==> config.mk <==
export PLATFORM = asap7
export DESIGN_NAME = register_bank_dispatcher
export DESIGN_NICKNAME = d
export VERILOG_FILES = /design/src/rtl/register_bank_dispatcher.sv
export SDC_FILE = /design/constraint.sdc
export NUM_CORES = 1
export LEC_CHECK = 0
export ABC_AREA = 1
export BUFFER_PORTS_ARGS = -buffer_cell BUFx2_ASAP7_75t_R
export CORE_UTILIZATION = 40
export CORNER = BC
export CTS_CLUSTER_DIAMETER = 40
export DETAILED_ROUTE_END_ITERATION = 8
export PLACE_DENSITY = 0.68
export SLEW_MARGIN = 20
export SYNTH_ARGS = -nofsm -noshare
export SYNTH_HDL_FRONTEND = slang
export SYNTH_SLANG_ARGS = --single-unit
==> constraint.sdc <==
# times in ps, capacitances in fF
create_clock -name aclk -period 255 [get_ports aclk]
set_input_delay 38.25 -clock aclk [delete_from_list [all_inputs] [get_ports aclk]]
set_output_delay 38.25 -clock aclk [all_outputs]
set_load 2 [all_outputs]
==> src/rtl/register_bank_dispatcher.sv <==
// Command-stream dispatcher: decodes one header beat per command and forwards
// its payload to one register-bank stream, draining and counting bad commands.
//
// Ports:
//   aclk, resetn         clock, synchronous active-low reset
//   s_axis_*             shared command stream in (tvalid/tready/tlast/tdata)
//   m_axis_tvalid[B]     per-bank valid (one-hot or zero)
//   m_axis_tready[B]     per-bank ready (only the held bank's bit is used)
//   m_axis_tlast/tdata   shared payload out, one-entry output register
//   busy                 FSM not idle or output register occupied
//   drop_count           saturating count of drained/aborted commands
module register_bank_dispatcher #(
    parameter int NUM_BANKS        = 4,
    parameter int CMD_STREAM_WIDTH = 32,
    parameter int LEN_WIDTH        = 16
) (
    input  logic                        aclk,
    input  logic                        resetn,
    input  logic                        s_axis_tvalid,
    output logic                        s_axis_tready,
    input  logic                        s_axis_tlast,
    input  logic [CMD_STREAM_WIDTH-1:0] s_axis_tdata,
    output logic [NUM_BANKS-1:0]        m_axis_tvalid,
    input  logic [NUM_BANKS-1:0]        m_axis_tready,
    output logic                        m_axis_tlast,
    output logic [CMD_STREAM_WIDTH-1:0] m_axis_tdata,
    output logic                        busy,
    output logic [15:0]                 drop_count
);
    localparam int BW = (NUM_BANKS > 1) ? $clog2(NUM_BANKS) : 1;
    localparam logic [7:0] OP_WRITE = 8'h01;
    localparam logic [7:0] NB_LIM   = 8'(NUM_BANKS);
    localparam logic [LEN_WIDTH-1:0] LEN_ONE = LEN_WIDTH'(1);

    typedef enum logic [1:0] {
        S_IDLE,
        S_PAYLOAD,
        S_DRAIN
    } state_t;

    state_t                        r_state;
    state_t                        w_state_nxt;
    logic [LEN_WIDTH-1:0]          r_remaining;
    logic [LEN_WIDTH-1:0]          w_rem_nxt;
    logic [BW-1:0]                 r_bank;
    logic [BW-1:0]                 w_bank_nxt;
    logic                          r_out_full;
    logic [BW-1:0]                 r_out_bank;
    logic [CMD_STREAM_WIDTH-1:0]   r_out_data;
    logic                          r_out_last;
    logic [15:0]                   r_drop_count;

    logic                          w_tready;
    logic                          w_load;
    logic                          w_load_last;
    logic                          w_drop;
    logic                          w_out_ready;
    logic [NUM_BANKS-1:0]          w_tvalid;
    logic [7:0]                    w_hdr_op;
    logic [7:0]                    w_hdr_bank;
    logic [LEN_WIDTH-1:0]          w_hdr_len;

    assign w_hdr_op    = s_axis_tdata[31:24];
    assign w_hdr_bank  = s_axis_tdata[23:16];
    assign w_hdr_len   = s_axis_tdata[LEN_WIDTH-1:0];
    // Ready is taken from the bank of the beat actually held, so a new
    // command for another bank waits until the old beat leaves.
    assign w_out_ready = m_axis_tready[r_out_bank];

    always_ff @(posedge aclk) begin
        if (!resetn) begin
            r_state <= S_IDLE;
        end else begin
            r_state <= w_state_nxt;
        end
    end

    always_comb begin
        w_state_nxt = r_state;
        w_rem_nxt   = r_remaining;
        w_bank_nxt  = r_bank;
        w_tready    = 1'b0;
        w_load      = 1'b0;
        w_load_last = 1'b0;
        w_drop      = 1'b0;
        unique case (r_state)
            S_IDLE: begin
                w_tready = 1'b1;
                if (s_axis_tvalid) begin
                    if (w_hdr_len == '0) begin
                        w_drop = (w_hdr_op != OP_WRITE);
                    end else if (s_axis_tlast) begin
                        w_drop = 1'b1;
                    end else if (w_hdr_op == OP_WRITE && w_hdr_bank < NB_LIM) begin
                        w_state_nxt = S_PAYLOAD;
                        w_rem_nxt   = w_hdr_len;
                        w_bank_nxt  = w_hdr_bank[BW-1:0];
                    end else begin
                        w_state_nxt = S_DRAIN;
                        w_rem_nxt   = w_hdr_len;
                        w_drop      = 1'b1;
                    end
                end
            end
            S_PAYLOAD: begin
                w_tready = !r_out_full || w_out_ready;
                if (s_axis_tvalid && w_tready) begin
                    w_load      = 1'b1;
                    w_load_last = (r_remaining == LEN_ONE) || s_axis_tlast;
                    w_rem_nxt   = r_remaining - LEN_ONE;
                    if (r_remaining == LEN_ONE) begin
                        w_state_nxt = S_IDLE;
                    end else if (s_axis_tlast) begin
                        w_state_nxt = S_IDLE;
                        w_drop      = 1'b1;
                    end
                end
            end
            S_DRAIN: begin
                w_tready = 1'b1;
                if (s_axis_tvalid) begin
                    w_rem_nxt = r_remaining - LEN_ONE;
                    if (r_remaining == LEN_ONE || s_axis_tlast) begin
                        w_state_nxt = S_IDLE;
                    end
                end
            end
            default: begin
                w_state_nxt = S_IDLE;
            end
        endcase
    end

    always_ff @(posedge aclk) begin
        if (!resetn) begin
            r_remaining  <= '0;
            r_bank       <= '0;
            r_out_full   <= 1'b0;
            r_out_bank   <= '0;
            r_out_data   <= '0;
            r_out_last   <= 1'b0;
            r_drop_count <= '0;
        end else begin
            r_remaining <= w_rem_nxt;
            r_bank      <= w_bank_nxt;
            // A load in the same cycle as a drain keeps the register full.
            if (w_load) begin
                r_out_full <= 1'b1;
                r_out_bank <= r_bank;
                r_out_data <= s_axis_tdata;
                r_out_last <= w_load_last;
            end else if (r_out_full && w_out_ready) begin
                r_out_full <= 1'b0;
            end
            if (w_drop && r_drop_count != 16'hFFFF) begin
                r_drop_count <= r_drop_count + 16'd1;
            end
        end
    end

    always_comb begin
        w_tvalid = '0;
        if (r_out_full) begin
            w_tvalid[r_out_bank] = 1'b1;
        end
    end

    assign s_axis_tready = w_tready;
    assign m_axis_tvalid = w_tvalid;
    assign m_axis_tlast  = r_out_last;
    assign m_axis_tdata  = r_out_data;
    assign busy          = (r_state != S_IDLE) || r_out_full;
    assign drop_count    = r_drop_count;
endmodule
==> reports/results.txt <==
commonest register cell after synthesis: DFFHQNx1
Seq cells post-synth: 72
vias in the first global route: 4564
M3 WL: 669 um
Hold Vio Cnt, Final: 0
Core ar.: 156 um^2
VDD IR max: 0.00325 V
sequential fraction of the synthesis area: 32.8%
most frequent cells in the layout: 97 x BUFx2, 80 x INVx1, 77 x OA21x2
Worst-Skew Late Latency: 47 ps
Synth Cell Area: 63.9 um^2
CTS resizes: 0
hold path cells: 2
setup_tns: 0 ps
Hold Path Class: primary input to flip-flop
drt drc: 0
Final period util: 94.8%
WL/cell: 1.77 um
Detail Route Antenna Nets: 0
xor/xnor share of the synthesized area: 4.01%
worst reg2reg path depth: 10
Port-buffer cells: 94
FMAX: 4140 MHz
Rows: 46
vias: 4531
area grow syn2layout: 16.3%
Ports: 95
Netlist cell types: 29
total CTS buffers: 9
first-pass GRT wire length: 2.07 mm
largest net degree at the start of global routing: 36
root buffer cell: BUFx4
CP Capture Type: flip-flop
crit path DAT: 275 ps
headroom to the max-slew limit: 72.8%
M4 wire len: 79 um
Initial Util: 40.9%
die area: 214 um^2
Iter 0 DRT Violations: 46
CTS tree: done
clk_skew: 2.88 ps
pwr/cell area: 12500 mW/mm^2
Leak Pwr: 49.5 nW
Crit Path Max Fanout: 13
Max Slew Vio Count: 0
total of max-cap violations: 0
Initial DRT Pass Iterations: 4
Synth area leaders: DFFHQNx1 33%, OA21x2 12%, NAND2x1 8.2%
CTS Hold Bufs: 0
clock tree buffer depth: 2
routed length on M2: 456 um
commonest non-fill, non-tap cell in the layout: BUFx2
hold slack: 5.65 ps
dpl hpwl: 1.01 mm
Mapped Cells: 531
Setup CP Type: flip-flop to flip-flop
Period minus WS final: 242 ps
Adder-Cell Fraction of Synth Area: 0%
Slew @ Worst Pin: 86.9 ps
NumNets Final: 666
Remaining Overflow, GRT: 0
ys async rst share: 0%
Via density: 6.28
total design power: 0.930 mW
simple-gate share of the synthesized area: 25.2%
diode count: 0
setup repair bufs after CTS: 0
H-tree lvl count: 3
Final Instance Area: 74.4 um^2
DIE HEIGHT: 14.6 um
CP required: 288 ps
Synth area leader: DFFHQNx1
wirelength, routed: 1.28 mm
Yosys top cell area share: 32.8%
Avg Inst Size Synth: 0.120 um^2
Worst-path clk slew: 17 ps
final setup vio count: 0
unrepaired setup endpoints after global routing: no
GP Congestion: 0.564
outcome: finished, final reports clean
post-synthesis compound-gate area fraction: 28.8%
clock sinks: 72
Global Route Usage Sum: 7.57%
CP Launch Type: flip-flop
syn nets: 571
largest family of logic cells by synthesized area: compound AO/OA/AOI/OAI gates
yosys warns: 1
die width: 14.6 um
share of layout cells above drive strength 1: 41.7%
Cell Area, Placed: 72.9 um^2
## cell families (layout without fill, tap and decap cells)
logic type	Yosys count	in the layout
flops	72	72
compound gates	172	172
buf+inv	108	206
xor+xnor	16	16
simple gates	163	163
## metal layers
layer,share of wire [%],global-route usage (%)
M2,36,14.8
M3,52,16.4
M4,6.2,2.12
M5,5.5,3.43
M6,0,0
M7,0,0
## worst max-delay path: stages, from the launching register on
cell	delay, ps
DFFHQNx1	58
INVx1	21
NAND3x1	10
NAND2x1	14
OAI21x1	12
NOR2x1	24
NAND2x1	12
AOI21x1	22
BUFx6f	28
NAND2x1	12
AOI21x1	10
## cells in the mapped netlist (3+ instances only)
| cell type | number |
|---|---|
| NAND2x2 | 12 |
| OA21x2 | 77 |
| BUFx2 | 17 |
| XOR2x2 | 14 |
| NAND2x1 | 60 |
| OR2x2 | 9 |
| DFFHQNx1 | 72 |
| NAND3x1 | 6 |
| NOR2x1 | 48 |
| BUFx3 | 7 |
| INVx1 | 80 |
| OA22x2 | 3 |
| OAI21x1 | 24 |
| AOI21x1 | 44 |
| AND3x1 | 5 |
| AO21x1 | 22 |
| AND2x2 | 14 |
## flip-flops by register name (all words and copies together) (netlist names)
signal	count
r_remaining	16
m_axis_tlast	1
m_axis_tdata	32
r_bank	2
r_out_full	1
drop_count	16
r_state	2
r_out_bank	2
## through the flow
stage                     cells  worst slack (ps)  util (%)
after floorplan             531              21.7         -
after global placement      707              22.9      46.7
after detailed placement    707              16.5      46.7
after CTS                   721              13.0      47.6
after global routing        721              3.47      47.6
final                       721              13.3      47.6
## power breakdown
part / switching (mW) / leakage [nW] / internal [mW] / total [mW]
logic: 0.122 / 36.6 / 0.0797 / 0.202
registers: 0.0114 / 11.8 / 0.438 / 0.450
clock network: 0.143 / 1.13 / 0.135 / 0.278
total: 0.277 / 49.5 / 0.653 / 0.930
## layout make-up
type	count	area [um^2]
clock buffers	14	1.49
fillers	828	81.9
inverters	83	3.73
multi-input cells	351	37.1
flip-flops and latches	72	21.0
well taps	92	2.68
repair buffers	109	8.40
## path summary, 6_finish.rpt
kind,endpoint,from,slack [ps]
hold reg to reg,drop_count[15],drop_count[15],40
setup / recovery,drop_count[2],r_out_bank[0],13
hold / removal,m_axis_tdata[26],s_axis_tdata[26],6
setup reg to reg,drop_count[2],r_out_bank[0],13
No activity file was read; power rests on OpenSTA's default activity.
